$ cat src/rtl/bank_arbiter_pkg.sv
// Shared constants for the bank arbiter slice.
// Holds default sizes and the requester-id width helper.
package bank_arbiter_pkg;

  localparam int NREQ_DEF = 4;
  localparam int AW_DEF   = 8;
  localparam int DW_DEF   = 8;
  localparam int ID_W     = $clog2(NREQ_DEF);

  // Requester-id width for a given requester count.
  function automatic int id_width(input int n);
    return (n > 1) ? $clog2(n) : 1;
  endfunction

endpackage

$ cat src/rtl/bank_arbiter_rr_arbiter.sv
// Round-robin selector: req, ptr in; one-hot gnt and id out.
// Purely combinational; search starts at ptr and wraps.
module rr_arbiter
  import bank_arbiter_pkg::*;
#(
  parameter int NREQ = NREQ_DEF,
  localparam int IW  = id_width(NREQ)
) (
  input  logic [NREQ-1:0] req,
  input  logic [IW-1:0]   ptr,
  output logic [NREQ-1:0] gnt,
  output logic [IW-1:0]   id
);

  logic [IW-1:0] idx;
  logic          found;

  // NREQ is a power of two, so ptr+k wraps mod NREQ.
  always_comb begin
    gnt   = '0;
    id    = '0;
    idx   = '0;
    found = 1'b0;
    for (int k = 0; k < NREQ; k++) begin
      idx = ptr + IW'(k);
      if (!found && req[idx]) begin
        found    = 1'b1;
        gnt[idx] = 1'b1;
        id       = idx;
      end
    end
  end

endmodule

$ cat src/rtl/bank_arbiter.sv
// Shares one single-port bank among NREQ requesters.
// Ports: req/we/addr/wdata in, gnt/rvalid/rdata/err out, bank cmd/resp.
module bank_arbiter
  import bank_arbiter_pkg::*;
#(
  parameter int NREQ = NREQ_DEF,
  parameter int AW   = AW_DEF,
  parameter int DW   = DW_DEF
) (
  input  logic               clk,
  input  logic               reset,
  input  logic [NREQ-1:0]    req_i,
  input  logic [NREQ-1:0]    we_i,
  input  logic [NREQ*AW-1:0] addr_i,
  input  logic [NREQ*DW-1:0] wdata_i,
  output logic [NREQ-1:0]    gnt_o,
  output logic [NREQ-1:0]    rvalid_o,
  output logic [DW-1:0]      rdata_o,
  output logic [AW-1:0]      bank_addr,
  output logic [DW-1:0]      bank_data_in,
  output logic               bank_read_enable,
  output logic               bank_write_enable,
  input  logic [DW-1:0]      bank_data_out,
  input  logic               bank_valid_out,
  output logic               err_o
);

  localparam int IW = id_width(NREQ);

  logic [IW-1:0]   ptr;
  logic [IW-1:0]   win_id;
  logic [IW-1:0]   cmd_id;
  logic [IW-1:0]   fl_id;
  logic [NREQ-1:0] rr_gnt;
  logic            any;
  logic            win_we;
  logic [AW-1:0]   win_addr;
  logic [DW-1:0]   win_wdata;
  logic            fl_vld;
  logic            armed;
  logic            hit;
  logic            err_q;

  rr_arbiter #(.NREQ(NREQ)) u_rr (
    .req (req_i),
    .ptr (ptr),
    .gnt (rr_gnt),
    .id  (win_id)
  );

  assign any       = |rr_gnt;
  assign gnt_o     = reset ? rr_gnt : '0;
  assign win_we    = we_i[win_id];
  assign win_addr  = addr_i[win_id*AW +: AW];
  assign win_wdata = wdata_i[win_id*DW +: DW];

  // fl_* tracks the read the bank is answering this cycle.
  assign hit      = bank_valid_out & fl_vld;
  assign rvalid_o = hit ? (NREQ'(1) << fl_id) : '0;
  assign rdata_o  = hit ? bank_data_out : '0;
  assign err_o    = err_q;

  always_ff @(posedge clk or negedge reset) begin
    if (!reset) begin
      ptr               <= '0;
      cmd_id            <= '0;
      fl_id             <= '0;
      fl_vld            <= 1'b0;
      armed             <= 1'b0;
      err_q             <= 1'b0;
      bank_addr         <= '0;
      bank_data_in      <= '0;
      bank_read_enable  <= 1'b0;
      bank_write_enable <= 1'b0;
    end else begin
      armed             <= 1'b1;
      bank_read_enable  <= any & ~win_we;
      bank_write_enable <= any & win_we;
      if (any) begin
        ptr          <= win_id + IW'(1);
        cmd_id       <= win_id;
        bank_addr    <= win_addr;
        bank_data_in <= win_wdata;
      end
      fl_vld <= bank_read_enable;
      fl_id  <= cmd_id;
      // Stale bank response right after reset is not an error.
      if (bank_valid_out && !fl_vld && armed)
        err_q <= 1'b1;
    end
  end

endmodule

$ cat config.mk
export PLATFORM = ihp-sg13g2
export DESIGN_NAME = bank_arbiter
export DESIGN_NICKNAME = d
export VERILOG_FILES = /design/src/rtl/bank_arbiter_pkg.sv /design/src/rtl/bank_arbiter_rr_arbiter.sv /design/src/rtl/bank_arbiter.sv
export SDC_FILE = /design/constraint.sdc
export NUM_CORES = 1
export LEC_CHECK = 0
export BUFFER_PORTS_ARGS = -buffer_cell sg13g2_buf_2
export CELL_PAD_IN_SITES_DETAIL_PLACEMENT = 0
export CELL_PAD_IN_SITES_GLOBAL_PLACEMENT = 1
export CORE_MARGIN = 24
export CORE_UTILIZATION = 34
export DETAILED_ROUTE_END_ITERATION = 7
export PLACE_DENSITY_LB_ADDON = 0.1
export SYNTH_ARGS = -nofsm -noshare
export SYNTH_HDL_FRONTEND = slang
export SYNTH_SLANG_ARGS = --single-unit
$ cat constraint.sdc
create_clock -name clk -period 1.4 [get_ports clk]
set_input_delay 0.14 -clock clk [delete_from_list [all_inputs] [get_ports clk]]
set_output_delay 0.14 -clock clk [all_outputs]
set_load 0.01 [all_outputs]
==> results of run 1 <==
layout by cell type (no fill, tap or decap), drive strengths merged:
cell / count
buf: 156
dfrbpq: 27
inv: 23
nand3: 20
o21ai: 18
a221oi: 17
a21oi: 16
and2: 14
nor2: 13
a21o: 12
nor3: 10
and3: 10
nand2: 10
a22oi: 9
nand2b: 4
nor2b: 4
mux2: 4
or4: 2
mux4: 1
nand3b: 1
tiehi: 1
power by group:
group / switching [uW] / internal [uW]
clock network: 177 / 135
logic: 614 / 540
registers: 102 / 1410
cell type report:
cell class              count  share of cell area (%)
inverters                  22                   2.611
clock inverters             1                  0.1187
tie cells                   1                  0.1582
flip-flops and latches     27                   28.88
multi-input cells         165                   37.94
repair buffers            151                   28.72
clock buffers               5                   1.582
worst min-delay path by stage:
stage / start / endpoint / slack, ns / cells past startpoint
2_1_floorplan: cmd_id[0] / fl_id[0] / 0.19 / 0
3_3_place_gp: cmd_id[1] / fl_id[1] / 0.20 / 0
3_5_place_dp: bank_read_enable / fl_vld / 0.21 / 0
4_1_cts: addr_i[5] / bank_addr[5] / 0.11 / 3
5_1_grt: addr_i[3] / bank_addr[3] / 0.11 / 3
6_report: wdata_i[4] / bank_data_in[4] / 0.12 / 3
per-layer routing:
| layer | track usage (%) | up-vias |
|---|---|---|
| Metal1 | - | 1133 |
| Metal2 | 14.65 | 940 |
| Metal3 | 12.51 | 37 |
| Metal4 | 0.1475 | 0 |
| Metal5 | 0 | - |
worst max-delay path, stage by stage (launching register included):
cell and delay (ns):
dfrbpq_2 0.22, buf_2 0.12, or4_1 0.26, buf_2 0.13
buf_1 0.15, and3_1 0.11, o21ai_1 0.09, nand3_1 0.09
cell families after synthesis:
logic type	synth area share [%]
buffers and inverters	9.583
flip-flops	39.03
AND/OR/NAND/NOR	24.15
multiplexers	3.266
AO/OA/AOI/OAI	23.76
other	0.2142
sequential cells by signal (all words and copies together) (netlist names):
register,flops
armed,1
bank_addr,8
bank_data_in,8
bank_read_enable,1
bank_write_enable,1
cmd_id,2
err_o,1
fl_id,2
fl_vld,1
ptr,2
what timing repair did:
action                     CTS  global route
setup buffers                0             2
resized for setup            0             2
setup endpoints to repair    0            11
hold buffers                 0             0
Yosys cell counts, drive strengths merged:
cell | count | share of area (%)
and3 | 10 | 3.7
nand3b | 1 | 0.37
a22oi | 9 | 2.9
a221oi | 17 | 7.3
buf | 18 | 6.0
and2 | 14 | 3.7
mux4 | 1 | 1.1
mux2 | 4 | 2.1
nand3 | 20 | 5.4
a21o | 12 | 4.5
o21ai | 18 | 4.8
dfrbpq | 27 | 39
nand2b | 4 | 1.1
nor2b | 4 | 1.1
a21oi | 16 | 4.3
or4 | 2 | 0.86
tiehi | 1 | 0.21
nand2 | 10 | 2.2
inv | 22 | 3.5
nor3 | 10 | 2.7
nor2 | 13 | 3.0
metrics by stage:
stage | total power (uW) | hold slack [ns] | util (%) | std cells
after detailed placement | 2684 | 0.2084 | 47.56 | 364
after floorplan | 2208 | 0.1927 | - | 233
after CTS | 2996 | 0.1097 | 48.38 | 370
after global placement | 2680 | 0.1996 | 47.56 | 364
final | 2981 | 0.1178 | 48.62 | 372
after global routing | 3170 | 0.1066 | 48.62 | 372
==> metrics, run 1 <==
Syn Nets 316; pre-CTS setup slack 0.08365 ns; clock insertion delay at the later pin of the skew report about 0.20 ns; Peak VDD IR 8.923 mV; library cells used by synthesis 26; Slew HR 89.57%; drt total wl 11050 um; die span in x 147.8 um; vias in the first global route roughly 2400; highest metal used Metal4; Setup crit end bank_addr[3]; Max Slew Vio Count 0; actual slew at the worst max-slew pin 0.2616 ns; Starting Density between 30 and 40%; # setup viols final 0; initial DRC count 74; H-tree depth 2; yosys warns 1; die height 147.8 um; final worst path period need roughly 1.3 ns; placed inst area 0.004487 mm^2; FF+latch count, synth 27; syn avg cell area around 15 um^2; Tot GR Track Use 6.781%; Fillers 607; routability cong. 0.5866; Final Cycle Share around nine tenths; CTS tree done; antenna-violating nets left 0; crit path max fanout 8; Static Leak 0.3233 uW; core area ~0.0094 mm^2; Synth Instances 233; Detail Route Metal3 WL 5734 um; Pwr Density 649.9 mW/mm^2; post-route setup TNS 0 ns; Final nets 456; largest net degree at the start of global routing 9; max-fanout violation count 0; boundary pin count 118; CP Capture Type flip-flop; outcome complete, no violations; Metal2 Wirelength approximately 5100 um; Hold Path Class in2reg; RSZ-0062 raised after global routing no; crit path kind reg2reg; Reg2Reg Setup Slack 0.12 ns; Clock Path Buffers 2; Final WS setup 0.1164 ns; worst endpoint data arrival time between 1 and 1.5 ns; die area roughly 0.022 mm^2; vias per inst 5.672; Critical Path Start Type flip-flop; Detailed Routing Iterations Pass 1 4; dpl hpwl 9281 um; Antenna Cells 0; CTS Buf Count 5; first-pass GRT wire length 16260 um; Reg2Reg Capture Point bank_addr[3]; drt drc 0; FMAX around 0.78 GHz; clk slew on worst S/H paths around 0.06 ns; Setup Skew 0.009140 ns; layout cell share with drive strength beyond 1 35.48%; Worst R2R Path Depth 7; Req. time, crit path around 1.5 ns; Rows 25; initial antenna violation count 0; tap cell count 0; Seq/Total Area, Yosys between 30 and 40%; post-synthesis cell area 0.003389 mm^2; I/O Buffers 117; Worst Setup SP ptr[1]; register area 0.001325 mm^2; GRT overflow 0; max_cap viols 0; Multi-input gate area 0.001740 mm^2; # clock sinks 27; clk root buf buf_4; Via Count 2110; Worst R2R Start ptr[1]; Final Hold Vio Count 0; WL per Instance 29.70 um; layout overhead on the synthesized area 35.33%; WL Metal4 225 um; design area about 0.0046 mm^2
Power figures use the tool's default switching activity.
==> run 2, diff against run 1 <==
--- a/config.mk
+++ b/config.mk
@@ -5,6 +5,7 @@
 export SDC_FILE = /design/constraint.sdc
 export NUM_CORES = 1
 export LEC_CHECK = 0
+export ABC_AREA = 1
 export BUFFER_PORTS_ARGS = -buffer_cell sg13g2_buf_2
 export CELL_PAD_IN_SITES_DETAIL_PLACEMENT = 0
 export CELL_PAD_IN_SITES_GLOBAL_PLACEMENT = 1
==> run 2 against run 1 <==
Against the previous run:
- the run now ends with setup timing unresolved
- cell area rose by 28%
- die area increased by 7.8%
- wire length up 5.1%
- critical path depth up 4
- sequential cell count is the same
- setup slack worse by 0.30 ns
- cell count is 43% higher
- synthesized area rose by 12%
- global-route usage fell by 0.22 points
- core utilization rose by 6.0 points
- hold slack improved by 0.019 ns
- fmax down 19%
==> metrics, run 2 <==
CP Capture Type primary output; boundary pin count 118 (unchanged); Top Family by Delay on Critical Path simple AND/OR/NAND/NOR gates; CP max stage delay 0.22 ns (-0.04 ns); # clock sinks 27 (unchanged); actual slew at the worst max-slew pin 0.2047 ns (-0.05694 ns); Seq/Total Area, Yosys 34.96% (-4.1 points); Detailed Routing Iterations Pass 1 4 (unchanged); Max Slew Vio Count 0 (unchanged); design area 0.005857 mm^2 (+28%); ys flop type dfrbpq_1; clk slew on worst S/H paths 0.05 ns (about the same); RSZ-0062 raised after global routing yes; outcome finished, violations left; post-synthesis cell area 0.003783 mm^2 (+12%); dpl hpwl 9723 um (+4.8%); crit path max-delay cell type dfrbpq_2; FF+latch count, synth 27 (unchanged); Fillers 688 (+13%); Reg2Reg Setup Slack -0.18 ns (-0.30 ns); simple-gate share of the synthesized area 50.55% (+26 points); Setup crit end gnt_o[0]; syn avg cell area 11.46 um^2 (-21%); clock insertion delay at the later pin of the skew report 0.20 ns (about the same); pre-CTS setup slack -0.1546 ns (-0.2382 ns); crit path kind reg2out; GRT overflow 0 (unchanged); most common cell in the synthesized netlist nand2_1; FMAX 0.6301 GHz (-19%); Tot GR Track Use 6.559% (-0.22 points); most frequent cells in the layout buf_2 (131), nand2_1 (72), buf_1 (62); worst endpoint data arrival time 1.45 ns (+0.08 ns); WP buf/inv 3 (unchanged); vias per inst 4.844 (-15%); hold buffer count at cts 0 (unchanged); CP dominant cell by count nand2_2; die span in x 153.5 um (+3.8%); Final nets 616 (+35%); largest family of logic cells by synthesized area simple AND/OR/NAND/NOR gates; max_cap viols 0 (unchanged); I/O Buffers 117 (unchanged); final worst path period need 1.587 ns (+0.3033 ns); Via Count 2577 (+22%); Clock Path Buffers 2 (unchanged); Rows 27 (+8.0%); WL per Instance 21.84 um (-26%); Synth Instances 330 (+42%); drt total wl 11620 um (+5.1%); die height 153.5 um (+3.8%); Syn Nets 413 (+31%); drt drc 0 (unchanged); Final Cycle Share 113.4% (+22 points); failing checks setup timing; initial DRC count 120 (+62%); clk root buf buf_4; max-fanout violation count 0 (unchanged); Worst R2R Path Depth 17 (+10); core area 0.01073 mm^2 (+14%); layout overhead on the synthesized area 54.82%; initial antenna violation count 0 (unchanged); top cell type's share of synthesized area 34.96% (-4.1 points); Starting Density 35.26% (-0.66 points); Hold Path Class in2reg; die area 0.02356 mm^2 (+7.8%); top flop regs bank_addr (8), bank_data_in (8); tap cell count 0 (unchanged); Reg2Reg Capture Point bank_addr[0]; crit path max fanout 5 (-3); fin util 54.59% (+6.0 points); CTS tree done; layout cell share with drive strength beyond 1 35.71% (+0.23 points); Req. time, crit path 1.26 ns (-0.22 ns); post-route setup TNS -3.940 ns (-3.940 ns); Commonest cells post-synth nand2_1 (80), nand3_1 (57), inv_1 (36); Final Hold Vio Count 0 (unchanged); CTS Buf Count 5 (unchanged); first-pass GRT wire length 17700 um (+8.9%); Worst Setup SP ptr[0]; vias in the first global route 2806 (+17%); Area contributors post-synth dfrbpq_1 (35%), nand2_1 (15%), nand3_1 (14%); Worst R2R Start ptr[0]; placed inst area 0.005325 mm^2 (+19%); Setup Skew 0.002933 ns (-0.006207 ns); CP Cell Sequence buf_2, xnor2_1, nand2_2, nand2_2, nor2b_2, nand2_2, o21ai_1, nor2_2, buf_1, nor2_2, buf_2; largest area contributor in the netlist dfrbpq_1; # setup viols final 26 (+26); Worst path depth 11 (+4); Antenna Cells 0 (unchanged); Compound-Gate Fraction of Synth Area 4.411% (-19 points); Critical Path Start Type flip-flop; mux cell area share after synthesis 0% (-3.3 points); antenna-violating nets left 0 (unchanged); post-synthesis xor/xnor area fraction 0.3837% (+0.38 points); routability cong. 0.5914 (+0.82%); yosys warns 1 (unchanged); Final WS setup -0.1869 ns (-0.3033 ns); H-tree depth 2 (unchanged); library cells used by synthesis 23 (-12%); Slew HR 91.84% (+2.3 points); leading cell type in the layout, fill and taps excluded buf_2; largest net degree at the start of global routing 9 (unchanged)
-- run 2: cell count changes after synthesis, moves of 7 or more --
cell      before  now
a21o_1        12    0
a21oi_1       16    4
a221oi_1      17    0
a22oi_1        9    2
and2_1        14    3
and3_1        10    0
inv_1         22   36
nand2_1        9   80
nand2b_1       4   31
nand3_1       20   57
nor2_1        11   30
-- run 2: cell type report --
cell class	count	area (um^2)	area share, %
clock buffer	5	72.58	1.239
multi-input combinational	248	2190	37.39
timing repair buffer	210	2021	34.51
sequential	27	1325	22.61
inverter	40	235.9	4.027
clock inverter	1	5.443	0.09294
tie	1	7.258	0.1239
-- run 2: cells by family after synthesis --
logic type | count (synthesis)
AO/OA/AOI/OAI | 18
XOR/XNOR | 1
buffers and inverters | 54
flip-flops | 27
other | 1
AND/OR/NAND/NOR | 229
-- run 2: per-layer routing --
| layer | share of wire (%) | up-vias | wire [um] | GRT usage [%] |
|---|---|---|---|---|
| Metal1 | - | 1459 | - | - |
| Metal5 | 0 | - | 0 | 0 |
| Metal4 | 0.62 | 0 | 72 | 0 |
| Metal2 | 56 | 1098 | 6485 | 16.64 |
| Metal3 | 44 | 20 | 5059 | 10.31 |
-- run 2: what timing repair did --
item / in CTS / in global routing
setup buffers: 29 / 3
pin swaps: 11 / 10
gates resized for setup: 29 / 25
endpoints found under the setup margin: 26 / 26
-- run 2: worst reg2reg max path, stage delays in order, from the launching register on --
cell,delay [ns]
dfrbpq_2,0.22
buf_2,0.09
xnor2_1,0.15
nand2_2,0.09
inv_1,0.06
nor2_2,0.05
nand2_2,0.05
buf_1,0.07
nor2b_1,0.04
nor2_2,0.07
inv_2,0.04
nor2_2,0.06
buf_2,0.09
buf_8,0.07
nand2_2,0.10
buf_8,0.11
nand2_1,0.05
nand3_1,0.06
-- run 2: stage by stage --
step	instances	hold slack [ns]
floorplan	330	0.1930
global placement	502	0.2007
detailed placement	502	0.1967
CTS	531	0.1342
global route	532	0.1428
finish	532	0.1371
-- run 2: how the worst min path moves through the flow --
stage                                start              end  slack, ns  cells past startpoint
after floorplan                  cmd_id[1]         fl_id[1]       0.19                      0
after global placement    bank_read_enable           fl_vld       0.20                      0
after detailed placement  bank_read_enable           fl_vld       0.20                      0
after CTS                   bank_valid_out            err_o       0.13                      3
after global routing                 reset  bank_data_in[4]       0.14                      1
final                       bank_valid_out            err_o       0.14                      3
Power of run 2 is not shown: default switching activity piles up to over one toggle a cycle in this logic, so the estimate is an artifact.
==> run 3, diff against run 2 <==
--- a/config.mk
+++ b/config.mk
@@ -16,3 +16,4 @@
 export SYNTH_ARGS = -nofsm -noshare
 export SYNTH_HDL_FRONTEND = slang
 export SYNTH_SLANG_ARGS = --single-unit
+export TNS_END_PERCENT = 10
==> run 3 against run 2 <==
Against the previous run:
- the run still ends with setup timing unresolved
- global-route usage is 0.067 points lower
- register-to-register slack hardly changed
- sequential share of layout area is 0.57 points higher
- clock-buffer cell count stayed put
- cell count is 0.56% lower
- via count is 1.1% lower
- cell area is 2.4% lower
- non-clock buffer count is 3 lower
- critical path depth is 1 higher
- setup slack worse by 0.0062 ns
- die area stayed put
- fmax is 0.39% lower
==> metrics, run 3 (synthesis results as in run 2) <==
crit path kind reg2out; vias in the first global route 2771 (-1.2%); vias per inst 4.819 (-0.53%); RSZ-0062 raised after global routing yes; clk root buf buf_4; Final nets 613 (-0.49%); clock insertion delay at the later pin of the skew report 0.19 ns (about the same); initial antenna violation count 0 (unchanged); worst hold path depth 3 (unchanged); drt drc 0 (unchanged); final worst path period need 1.593 ns (+0.006237 ns); WL per Instance 21.66 um (-0.83%); Detail Route Metal3 WL 5040 um (-0.38%); Via Count 2549 (-1.1%); initial DRC count 113 (-5.8%); WL Metal4 84 um (+17%); CTS tree done; Max Slew Vio Count 0 (unchanged); Hold Path Class in2reg; core area 0.01073 mm^2 (unchanged); Detailed Routing Iterations Pass 1 4 (unchanged); Clock Path Buffers 2 (unchanged); Final Cycle Share 113.8% (+0.45 points); die span in x 153.5 um (unchanged); FMAX 0.6277 GHz (-0.39%); top flop regs bank_addr (8), bank_data_in (8); dpl hpwl 9723 um (unchanged); pre-CTS setup slack -0.1546 ns (unchanged); post-route setup TNS -3.164 ns (+0.7769 ns); GRT overflow 0 (unchanged); leading cell type in the layout, fill and taps excluded buf_2; first-pass GRT wire length 17520 um (-1.0%); WHS Endpoint err_o; max_cap viols 0 (unchanged); layout cell share with drive strength beyond 1 34.97% (-0.74 points); Antenna Cells 0 (unchanged); CTS Buf Count 5 (unchanged); crit path max fanout 5 (unchanged); die height 153.5 um (unchanged); CP Capture Type primary output; H-tree depth 2 (unchanged); highest metal used Metal4; Reg2Reg Setup Slack -0.18 ns (about the same); Setup Skew 0.002868 ns (-0.00006553 ns); max-fanout violation count 0 (unchanged); Multi-input gate area 0.002166 mm^2 (-1.1%); worst endpoint data arrival time 1.45 ns (about the same); Req. time, crit path 1.26 ns (about the same); most frequent cells in the layout buf_2 (137), nand2_1 (75), buf_1 (58); layout overhead on the synthesized area 51.03%; Rows 27 (unchanged); Worst R2R Start ptr[0]; Worst R2R Path Depth 17 (unchanged); routability cong. 0.5914 (unchanged); outcome finished, violations left; actual slew at the worst max-slew pin 0.1948 ns (-0.009847 ns); die area 0.02356 mm^2 (unchanged); Reg2Reg Capture Point ptr[1]; register area 0.001325 mm^2 (unchanged); clk slew on worst S/H paths 0.05 ns (about the same); Slew HR 92.23% (+0.39 points); Fillers 702 (+2.0%); failing checks setup timing; Starting Density 35.26% (unchanged); Final Hold Vio Count 0 (unchanged); drt total wl 11460 um (-1.4%); I/O Buffers 117 (unchanged); Final WS setup -0.1932 ns (-0.006237 ns); largest net degree at the start of global routing 9 (unchanged); tap cell count 0 (unchanged); Metal2 Wirelength 6331 um (-2.4%); Critical Path Start Type flip-flop; Tot GR Track Use 6.492% (-0.067 points); # setup viols final 26 (unchanged); Min-Delay Startpoint bank_valid_out; # clock sinks 27 (unchanged); antenna-violating nets left 0 (unchanged); boundary pin count 118 (unchanged)
## run 3: per-stage QoR
step	util, %	instances	hold slack (ns)	area, um^2
after global routing	53.26	529	0.1428	5714
after CTS	52.56	528	0.1342	5639
after global placement	49.64	502	0.2007	5325
after detailed placement	49.64	502	0.1967	5325
final	53.26	529	0.1379	5714
after floorplan	-	330	0.1930	3783
## run 3: how the worst max path moves through the flow
stage                start               to  slack, ns  cells after the start
floorplan           ptr[0]     bank_addr[2]       0.05                     14
global placement    ptr[0]  bank_data_in[3]      -0.13                     15
global route        ptr[0]         gnt_o[2]      -0.34                     12
CTS                 ptr[0]  bank_data_in[4]      -0.15                     17
detailed placement  ptr[0]  bank_data_in[2]      -0.15                     13
finish              ptr[0]         gnt_o[2]      -0.19                     12
## run 3: layout make-up
type / count / share of cell area (%)
sequential: 27 / 23.18
tie: 1 / 0.1270
timing repair buffer: 207 / 33.28
inverter: 40 / 4.128
multi-input combinational: 248 / 37.92
clock inverter: 1 / 0.09527
clock buffer: 5 / 1.270
## run 3: worst max-delay path: stages, from the launching register on
cell	delay, ns
dfrbpq_2	0.23
buf_2	0.10
xnor2_1	0.15
nor2_2	0.09
nor2_2	0.08
nand2_2	0.07
inv_2	0.04
buf_2	0.07
a22oi_1	0.06
and2_1	0.10
o21ai_1	0.06
and2_1	0.11
buf_2	0.09
## run 3: what timing repair did
action,CTS,global route
hold buffers,0,0
resized for setup,20,19
setup buffers,20,3
pin swaps,8,7
endpoints found under the setup margin,26,26
gates cloned,0,0
## run 3: per-layer routing
layer   track usage, %  vias up
Metal1               -     1454
Metal2           16.37     1076
Metal3           10.28       19
Metal4               0        0
Metal5               0        -
Power of run 3 is left out for the same reason.
